--- src/rtl/onehot_dec_pkg.sv ---
// onehot_dec_pkg
// Shared types and helpers for the buffered index-to-one-hot decoder.
//   IDX_W          : default index width (vector width 2**IDX_W)
//   STAT_W         : width of each statistics counter
//   entry_t        : queued code {nz, idx}
//   onehot_decode  : entry -> one-hot vector (all zero when nz=0)
package onehot_dec_pkg;

  localparam int IDX_W  = 2;
  localparam int STAT_W = 8;

  typedef struct packed {
    logic             nz;
    logic [IDX_W-1:0] idx;
  } entry_t;

  function automatic logic [2**IDX_W-1:0] onehot_decode(input entry_t e);
    logic [2**IDX_W-1:0] v;
    v = '0;
    // idx is don't-care when nz=0, so it is only looked at under nz
    if (e.nz) v[e.idx] = 1'b1;
    return v;
  endfunction

endpackage

--- src/rtl/onehot_dec_fifo.sv ---
// onehot_dec_fifo
// Generic pointer/level FIFO with valid/ready on both sides.
// in_ready and out_valid are derived only from the registered level, so
// there is no combinational path from out_ready to in_ready; a full FIFO
// therefore refuses a push even in a cycle where it is popped.
// Ports:
//   clk, rst_n            : clock, asynchronous active-low reset
//   in_valid/in_ready     : write handshake, in_data written on accept
//   out_valid/out_ready   : read handshake, out_data is the head entry
//   level                 : current occupancy (0..DEPTH)
module onehot_dec_fifo #(
  parameter int W     = 3,
  parameter int DEPTH = 4
) (
  input  logic                     clk,
  input  logic                     rst_n,
  input  logic                     in_valid,
  output logic                     in_ready,
  input  logic [W-1:0]             in_data,
  output logic                     out_valid,
  input  logic                     out_ready,
  output logic [W-1:0]             out_data,
  output logic [$clog2(DEPTH):0]   level
);

  localparam int PTR_W = $clog2(DEPTH);
  localparam int LVL_W = PTR_W + 1;

  // Storage is intentionally not reset; entries are only visible once
  // level says they were written.
  logic [W-1:0]     mem [DEPTH];
  logic [PTR_W-1:0] wr_ptr_reg;
  logic [PTR_W-1:0] rd_ptr_reg;
  logic [LVL_W-1:0] level_reg;
  logic [LVL_W-1:0] level_next;
  logic             push;
  logic             pop;

  assign in_ready  = (level_reg != LVL_W'(DEPTH));
  assign out_valid = (level_reg != '0);
  assign push      = in_valid && in_ready;
  assign pop       = out_valid && out_ready;
  assign out_data  = mem[rd_ptr_reg];
  assign level     = level_reg;

  always_comb begin
    level_next = level_reg;
    case ({push, pop})
      2'b10:   level_next = level_reg + LVL_W'(1);
      2'b01:   level_next = level_reg - LVL_W'(1);
      default: level_next = level_reg;
    endcase
  end

  always_ff @(posedge clk) begin
    if (push) mem[wr_ptr_reg] <= in_data;
  end

  // Pointers wrap naturally because DEPTH is a power of two.
  always_ff @(posedge clk or negedge rst_n) begin
    if (!rst_n) begin
      wr_ptr_reg <= '0;
      rd_ptr_reg <= '0;
      level_reg  <= '0;
    end else begin
      if (push) wr_ptr_reg <= wr_ptr_reg + PTR_W'(1);
      if (pop)  rd_ptr_reg <= rd_ptr_reg + PTR_W'(1);
      level_reg <= level_next;
    end
  end

endmodule

--- src/rtl/onehot_decoder_buf.sv ---
// onehot_decoder_buf
// Buffered index-to-one-hot decoder. Codes (in_idx, in_nz) are queued in a
// small FIFO; the head entry is decoded combinationally into out_d.
// Optional feature macro: ONEHOT_DEC_STATS_EN adds per-line saturating pop
// counters (hit_cnt) and a counter of popped nz=0 entries (zero_cnt).
// Ports:
//   clk, rst_n          : clock, asynchronous active-low reset
//   in_valid/in_ready   : code input handshake
//   in_idx, in_nz       : encoded line index and nonzero flag
//   out_valid/out_ready : decoded output handshake
//   out_d               : one-hot vector of the head entry, 0 when empty
//   level               : FIFO occupancy
//   hit_cnt, zero_cnt   : statistics (only with ONEHOT_DEC_STATS_EN)
module onehot_decoder_buf #(
  parameter int IDX_W = 2,
  parameter int DEPTH = 4
) (
  input  logic                     clk,
  input  logic                     rst_n,
  input  logic                     in_valid,
  output logic                     in_ready,
  input  logic [IDX_W-1:0]         in_idx,
  input  logic                     in_nz,
  output logic                     out_valid,
  input  logic                     out_ready,
  output logic [2**IDX_W-1:0]      out_d,
  output logic [$clog2(DEPTH):0]   level
`ifdef ONEHOT_DEC_STATS_EN
  ,
  output logic [8*(2**IDX_W)-1:0]  hit_cnt,
  output logic [7:0]               zero_cnt
`endif
);

  import onehot_dec_pkg::*;

  localparam int LINES = 2**IDX_W;

  logic [IDX_W:0]       head;
  logic                 head_nz;
  logic [IDX_W-1:0]     head_idx;
  logic [LINES-1:0]     dec_raw;

  onehot_dec_fifo #(
    .W     (IDX_W + 1),
    .DEPTH (DEPTH)
  ) u_fifo (
    .clk       (clk),
    .rst_n     (rst_n),
    .in_valid  (in_valid),
    .in_ready  (in_ready),
    .in_data   ({in_nz, in_idx}),
    .out_valid (out_valid),
    .out_ready (out_ready),
    .out_data  (head),
    .level     (level)
  );

  assign head_nz  = head[IDX_W];
  assign head_idx = head[IDX_W-1:0];

  // The package entry type is fixed at the package index width; other
  // widths fall back to an equivalent per-line compare.
  generate
    if (IDX_W == onehot_dec_pkg::IDX_W) begin : g_pkg_dec
      entry_t head_e;
      assign head_e  = head;
      assign dec_raw = onehot_decode(head_e);
    end else begin : g_gen_dec
      for (genvar gi = 0; gi < LINES; gi++) begin : g_line
        assign dec_raw[gi] = head_nz && (head_idx == IDX_W'(gi));
      end
    end
  endgenerate

  // Storage is unreset, so the empty case must mask whatever the head
  // slot holds.
  assign out_d = out_valid ? dec_raw : '0;

`ifdef ONEHOT_DEC_STATS_EN
  logic pop;
  logic [STAT_W-1:0] zero_cnt_reg;

  assign pop = out_valid && out_ready;

  // out_d is already zero for nz=0 entries, so out_d[gi] on a pop is
  // exactly "this line was popped".
  for (genvar gi = 0; gi < LINES; gi++) begin : g_hit
    logic [STAT_W-1:0] hit_cnt_reg;
    always_ff @(posedge clk or negedge rst_n) begin
      if (!rst_n) begin
        hit_cnt_reg <= '0;
      end else if (pop && out_d[gi] && (hit_cnt_reg != '1)) begin
        hit_cnt_reg <= hit_cnt_reg + STAT_W'(1);
      end
    end
    assign hit_cnt[8*gi +: 8] = hit_cnt_reg;
  end

  always_ff @(posedge clk or negedge rst_n) begin
    if (!rst_n) begin
      zero_cnt_reg <= '0;
    end else if (pop && !head_nz && (zero_cnt_reg != '1)) begin
      zero_cnt_reg <= zero_cnt_reg + STAT_W'(1);
    end
  end

  assign zero_cnt = zero_cnt_reg;
`endif

endmodule

--- config.mk ---
export PLATFORM = asap7
export DESIGN_NAME = onehot_decoder_buf
export DESIGN_NICKNAME = d
export VERILOG_FILES = /design/src/rtl/onehot_dec_pkg.sv /design/src/rtl/onehot_dec_fifo.sv /design/src/rtl/onehot_decoder_buf.sv
export SDC_FILE = /design/constraint.sdc
export NUM_CORES = 1
export LEC_CHECK = 0
export ABC_AREA = 1
export BUFFER_PORTS_ARGS = -buffer_cell BUFx2_ASAP7_75t_R
export CAP_MARGIN = 10
export CORE_MARGIN = 0.75
export CORE_UTILIZATION = 60
export CORNER = TC
export DETAILED_ROUTE_END_ITERATION = 12
export PLACE_DENSITY = 0.86
export SYNTH_ARGS = -nofsm -noshare
export SYNTH_HDL_FRONTEND = slang
export SYNTH_HIERARCHICAL = 1
export SYNTH_MINIMUM_KEEP_SIZE = 0
export SYNTH_SLANG_ARGS = --single-unit
--- constraint.sdc ---
# times in ps, capacitances in fF
create_clock -name clk -period 700 [get_ports clk]
set_input_delay 70 -clock clk [delete_from_list [all_inputs] [get_ports clk]]
set_output_delay 70 -clock clk [all_outputs]
set_load 3 [all_outputs]
==> reports/results.txt, run 1 <==
Worst Setup End Kind: output pin
Routed Antenna Nets: 0
max_cap viols: 0
post-synthesis sequential area ratio: 40.58%
total power: 0.2221 mW
DRT iter0 DRCs: 21
Chip Height: 6.527 um
Setup TNS: 0 ps
Total GRT Usage: 7.506%
Core ar.: 24.14 um2
vias in the first global route: 933
Placed Cells: 169
per-cell routed wire length: 1.272 um
area delta synth->final: 17.31%
CP startpoint kind: flip-flop
Final Non-Filler Cells: 173
CTS Root Cell: BUFx2
Ys Warns: 33
area leader, netlist: DFFHQNx1
Worst-path clk slew: 32 ps
Final Hold Fails: 0
Mapped Cells: 113
initial core utilization: 62.80%
cell area after synthesis: 15.16 um2
Final #Nets: 145
CTS tree: done
Rows: 18
Max Clk Rate: 2671 MHz
Slew HR: 74.51%
P_leak: 11.88 nW
post_cts resized: 0
Tcrit/Tclk final: 53.48%
Pre-antenna DRT Iters: 2
crit-path max FO: 7
crit-path max cell delay: 81 ps
post-layout worst setup margin: 325.6 ps
Post-CTS Setup Repair Bufs: 0
pin count of the biggest net entering global routing: 11
pre-CTS setup slack: 381.5 ps
Vias/cell: 5.676
average cell area after synthesis: 0.1342 um2
worst slew pin tran: 81.58 ps
CP Data Arrival Time: 304 ps
Fin Clk Skew: 3.685 ps
Die ar.: 42.60 um2
Bufs on Longest Clock Path: 2
status: completed
via count: 982
Area contributors post-synth: DFFHQNx1 23%, DFFASRHQNx1 18%, AO21x1 14%
Routed WL: 220 um
DRC errors left: 0
routability cong.: 0.5201
post-cts hold buffer count: 0
Slew Limit Fails: 0
endpoints failing setup: 0
CP top delay family: flip-flops
crit path kind: flip-flop to output pin
maximum VDD drop: 4776 uV
first-pass GRT wire length: 395 um
IO Count: 16
max reg flops: 12
DP Area: 17.50 um2
Final Critical Period: 374.4 ps
CTS sink count: 19
total congestion overflow: 0
WP data required: 630 ps
H-Tree Depth: 1
post-synth cell types: 18
area share of the largest cell type after synthesis: 23.08%
pwr dens: 12490 nW/um2
commonest non-fill, non-tap cells in the layout: 25 x AO21x1, 19 x BUFx2, 16 x OAI21x1
layout cell share with drive strength beyond 1: 27.01%
port bufs: 15
flop and latch count out of synthesis: 19
Finished Cell Area: 17.79 um2
Buf/Inv on CP: 3
Die Wd: 6.527 um
most common cell after layout, fill and taps aside: AO21x1
worst path cell trace: INVx1 > AO21x1 > AO21x1 > NAND2x1 > INVx2 > NAND2x1 > NOR2x1 > BUFx2
hold crit path type: input port to async pin
CTS buffer count: 3
Ant. Diodes: 0
CP max-delay cell: DFFASRHQNx1
worst skew pair latency: 46 ps
DP Wirelength: 189 um
unrepaired setup endpoints after global routing: no
[report_power, final]
| part | total [mW] | internal (mW) | switching, mW |
|---|---|---|---|
| logic | 0.126 | 0.0554 | 0.0709 |
| registers | 0.0803 | 0.0616 | 0.0187 |
| clock network | 0.0155 | 0.00584 | 0.00966 |
| total | 0.222 | 0.123 | 0.0992 |
[path summary, 6_finish.rpt]
path / startpoint / end / slack, ps / depth (start not counted)
worst max-delay path: u_fifo/rd_ptr_reg[1] / out_d[1] / 326 / 8
worst min-delay path: rst_n / u_fifo/wr_ptr_reg[0] / 12 / 1
worst max register to register: u_fifo/level[0] / u_fifo/mem[1][0] / 462 / 5
worst min register to register: u_fifo/mem[1][1] / u_fifo/mem[1][1] / 63 / 2
max in group asynchronous: rst_n / u_fifo/level[1] / 672 / 1
min in group clk: in_idx[1] / u_fifo/mem[3][1] / 53 / 3
[synthesized netlist by cell type, drive strengths merged]
cell	instances
AND2	2
AND4	1
AO21	25
AOI21	2
BUF	1
DFFASRHQN	7
DFFHQN	12
INV	14
NAND2	17
NOR2	8
OAI21	16
TIEHI	1
XOR2	7
[through the flow]
stage                     hold WS (ps)  utilization (%)
after global routing             10.14            73.67
after floorplan                  48.84                -
final                            12.19            73.67
after global placement           63.48            72.46
after CTS                        12.67            73.67
after detailed placement         63.85            72.46
[area by class of cell]
type,instances,area (um2)
Tap cell,36,1.050
Multi-Input combinational cell,78,8.150
Timing Repair Buffer,15,1.094
Sequential cell,19,6.153
Fill cell,131,6.357
Tie cell,7,0.3062
Clock buffer,4,0.2916
Inverter,14,0.7436
[logic make-up after synthesis]
logic type                share of synthesized area, %
and+or+nand+nor                                  17.88
AOI/OAI and AO/OA                                28.27
DFF                                              40.58
xor gates and xnor gates                         7.596
buffers and inverters                            5.385
other                                           0.2885
[layer usage]
layer | GRT usage (%) | wire length [um] | vias up
M7 | 0 | 0 | -
M6 | 0 | 0 | 0
M5 | 3.556 | 7 | 0
M4 | 2.419 | 23 | 12
M3 | 14.43 | 105 | 60
M2 | 16.45 | 83 | 505
M1 | - | - | 405
Note: power is estimated with default switching activity, not from simulation.
==> run 2: changes to the inputs <==
--- a/config.mk
+++ b/config.mk
@@ -9,10 +9,10 @@
 export BUFFER_PORTS_ARGS = -buffer_cell BUFx2_ASAP7_75t_R
 export CAP_MARGIN = 10
 export CORE_MARGIN = 0.75
-export CORE_UTILIZATION = 60
+export CORE_UTILIZATION = 51
 export CORNER = TC
 export DETAILED_ROUTE_END_ITERATION = 12
-export PLACE_DENSITY = 0.86
+export PLACE_DENSITY = 0.78
 export SYNTH_ARGS = -nofsm -noshare
 export SYNTH_HDL_FRONTEND = slang
 export SYNTH_HIERARCHICAL = 1
==> constraint.sdc (replaced) <==
# times in ps, capacitances in fF
create_clock -name clk -period 340 [get_ports clk]
set_input_delay 34 -clock clk [delete_from_list [all_inputs] [get_ports clk]]
set_output_delay 34 -clock clk [all_outputs]
set_load 3 [all_outputs]
==> run 2 against run 1 <==
Compared with the run above: clock power increased by 110%; sequential cell count unchanged; via count increased by 6.4%; critical endpoint is now out_d[0]; largest power group unchanged.
==> reports/results.txt, run 2 (synthesis gave the netlist of run 1 again) <==
clock share of power: 6.9% (was 7.0%)
total congestion overflow: 0 (unchanged)
Final #Nets: 148 (was 145)
Layout fillers: 148 (was 131)
WP data required: 306 ps (was 630 ps)
endpoints failing setup: 0 (unchanged)
sequential power share: 35.4% (was 36.1%)
Worst Setup End Kind: output pin (unchanged)
maximum VDD drop: 10900 uV (was 4776 uV)
P_leak: 12.12 nW (was 11.88 nW)
DP Area: 17.55 um2 (was 17.50 um2)
Final Critical Period: 325.9 ps
Tcrit/Tclk final: 95.85%
most common cell after layout, fill and taps aside: AO21x1 (unchanged)
Routed Antenna Nets: 0 (unchanged)
DRC errors left: 0 (unchanged)
worst path cell trace: INVx1 > AO21x1 > AO21x1 > NAND2x1 > INVx2 > NAND2x1 > NOR2x1 > BUFx2 (unchanged)
post_cts resized: 0 (unchanged)
worst skew pair latency: 45 ps (was 46 ps)
area delta synth->final: 19.23% (was 17.31%)
WHS: 8.169 ps (was 12.19 ps)
Finished Cell Area: 18.08 um2 (was 17.79 um2)
routability cong.: 0.4905 (was 0.5201)
CP top delay family: flip-flops (unchanged)
Die ar.: 48.33 um2 (was 42.60 um2)
initial core utilization: 54.74% (was 62.80%)
CTS buffer count: 3 (unchanged)
vias in the first global route: 982 (was 933)
Max Clk Rate: 3068 MHz
CTS tree: done (unchanged)
Worst-path clk slew: 32 ps (about the same)
Fin Clk Skew: 3.629 ps (was 3.685 ps)
status: completed (unchanged)
CTS sink count: 19 (unchanged)
first-pass GRT wire length: 408 um (was 395 um)
pin count of the biggest net entering global routing: 11 (unchanged)
Bufs on Longest Clock Path: 2 (unchanged)
Total GRT Usage: 6.560% (was 7.506%)
Pre-antenna DRT Iters: 2 (unchanged)
pwr dens: 25600 nW/um2 (was 12490 nW/um2)
commonest non-fill, non-tap cells in the layout: 25 x AO21x1, 21 x BUFx2, 16 x OAI21x1 (was 25 x AO21x1, 19 x BUFx2, 16 x OAI21x1)
Rows: 19 (was 18)
DP Wirelength: 206 um (was 189 um)
NetSw: 0.2073 mW (was 0.09923 mW)
layout cell share with drive strength beyond 1: 28.57% (was 27.01%)
Buf/Inv on CP: 3 (unchanged)
IO Count: 16 (unchanged)
cell-internal power: 0.2555 mW (was 0.1229 mW)
via count: 1045 (was 982)
Chip Height: 6.952 um (was 6.527 um)
unrepaired setup endpoints after global routing: no (unchanged)
CP startpoint kind: flip-flop (unchanged)
CTS Root Cell: BUFx2 (unchanged)
Setup TNS: 0 ps (unchanged)
switching share of power: 44.80% (was 44.67%)
DRT iter0 DRCs: 13 (was 21)
Final Hold Fails: 0 (unchanged)
max reg flops: 12 (unchanged)
crit-path max FO: 6 (was 7)
Slew HR: 73.56% (was 74.51%)
crit-path max cell delay: 83 ps (was 81 ps)
hold crit path type: input port to async pin (unchanged)
Combinational Power Share: 57.7% (was 56.9%)
Core ar.: 27.70 um2 (was 24.14 um2)
Die Wd: 6.952 um (was 6.527 um)
crit path kind: flip-flop to output pin (unchanged)
Slew Limit Fails: 0 (unchanged)
port bufs: 15 (unchanged)
worst slew pin tran: 84.62 ps (was 81.58 ps)
CP max-delay cell: DFFASRHQNx1 (unchanged)
CP Data Arrival Time: 292 ps (was 304 ps)
Routed WL: 245 um (was 220 um)
max_cap viols: 0 (unchanged)
Vias/cell: 5.871 (was 5.676)
H-Tree Depth: 1 (unchanged)
per-cell routed wire length: 1.376 um (was 1.272 um)
Ant. Diodes: 0 (unchanged)
## run 2: cell count changes in the layout (fill, tap and decap cells not counted), sizes merged
cell	delta
BUF	+3
## run 2: power groups by stage
stage | sequential, mW | combinational (mW) | clock, mW
after CTS | 0.166 | 0.263 | 0.0317
final | 0.164 | 0.267 | 0.0318
after detailed placement | 0.169 | 0.262 | 0
after global routing | 0.167 | 0.280 | 0.0339
after floorplan | 0.158 | 0.234 | 0
after global placement | 0.168 | 0.256 | 0
## run 2: cell type report
cell class | instances | area, um2 | area share, %
clock buffers | 4 | 0.2916 | 1.613
inverters | 14 | 0.7436 | 4.113
multi-input cells | 78 | 8.150 | 45.08
flip-flops and latches | 19 | 6.153 | 34.03
well taps | 38 | 1.108 | 6.129
tie cells | 7 | 0.3062 | 1.694
repair buffers | 18 | 1.327 | 7.339
## run 2: layer usage
| metal | vias up | part of all wire, % | track usage (%) | routed length, um |
|---|---|---|---|---|
| M1 | 411 | - | - | - |
| M2 | 556 | 39 | 14.40 | 95 |
| M3 | 64 | 50 | 13.16 | 122 |
| M4 | 14 | 7.8 | 1.625 | 19 |
| M5 | 0 | 3.3 | 2.918 | 8 |
| M6 | 0 | 0 | 0 | 0 |
| M7 | - | 0 | 0 | 0 |
## run 2: timing repair
| item | CTS | global route |
|---|---|---|
| hold endpoints to repair | 7 | 0 |
| hold buffers | 2 | 0 |
| setup buffers | 0 | 1 |
| setup endpoints to repair | 0 | 3 |
## run 2: stage by stage
stage	worst slack, ps	power [mW]	util (%)	instances
floorplan	84.86	0.3916	-	119
global placement	62.75	0.4241	63.37	171
detailed placement	56.93	0.4313	63.37	171
CTS	1.801	0.4610	64.95	177
global route	1.600	0.4808	65.26	178
finish	14.10	0.4628	65.26	178
## run 2: final timing paths
kind                       slack [ps]                 start  depth (start not counted)              endpoint
hold / removal                      8                 rst_n                          3  u_fifo/wr_ptr_reg[1]
max in group asynchronous         316                 rst_n                          3       u_fifo/level[2]
setup / recovery                   14  u_fifo/rd_ptr_reg[0]                          8              out_d[0]
hold reg to reg                    63      u_fifo/mem[3][1]                          2      u_fifo/mem[3][1]
setup reg to reg                   99       u_fifo/level[0]                          5      u_fifo/mem[1][0]
min in group clk                   18             in_idx[0]                          3      u_fifo/mem[1][0]
## run 2: tightest hold or removal path, stage by stage
cell and delay [ps]:
BUFx2 13, BUFx2 15, BUFx2 26
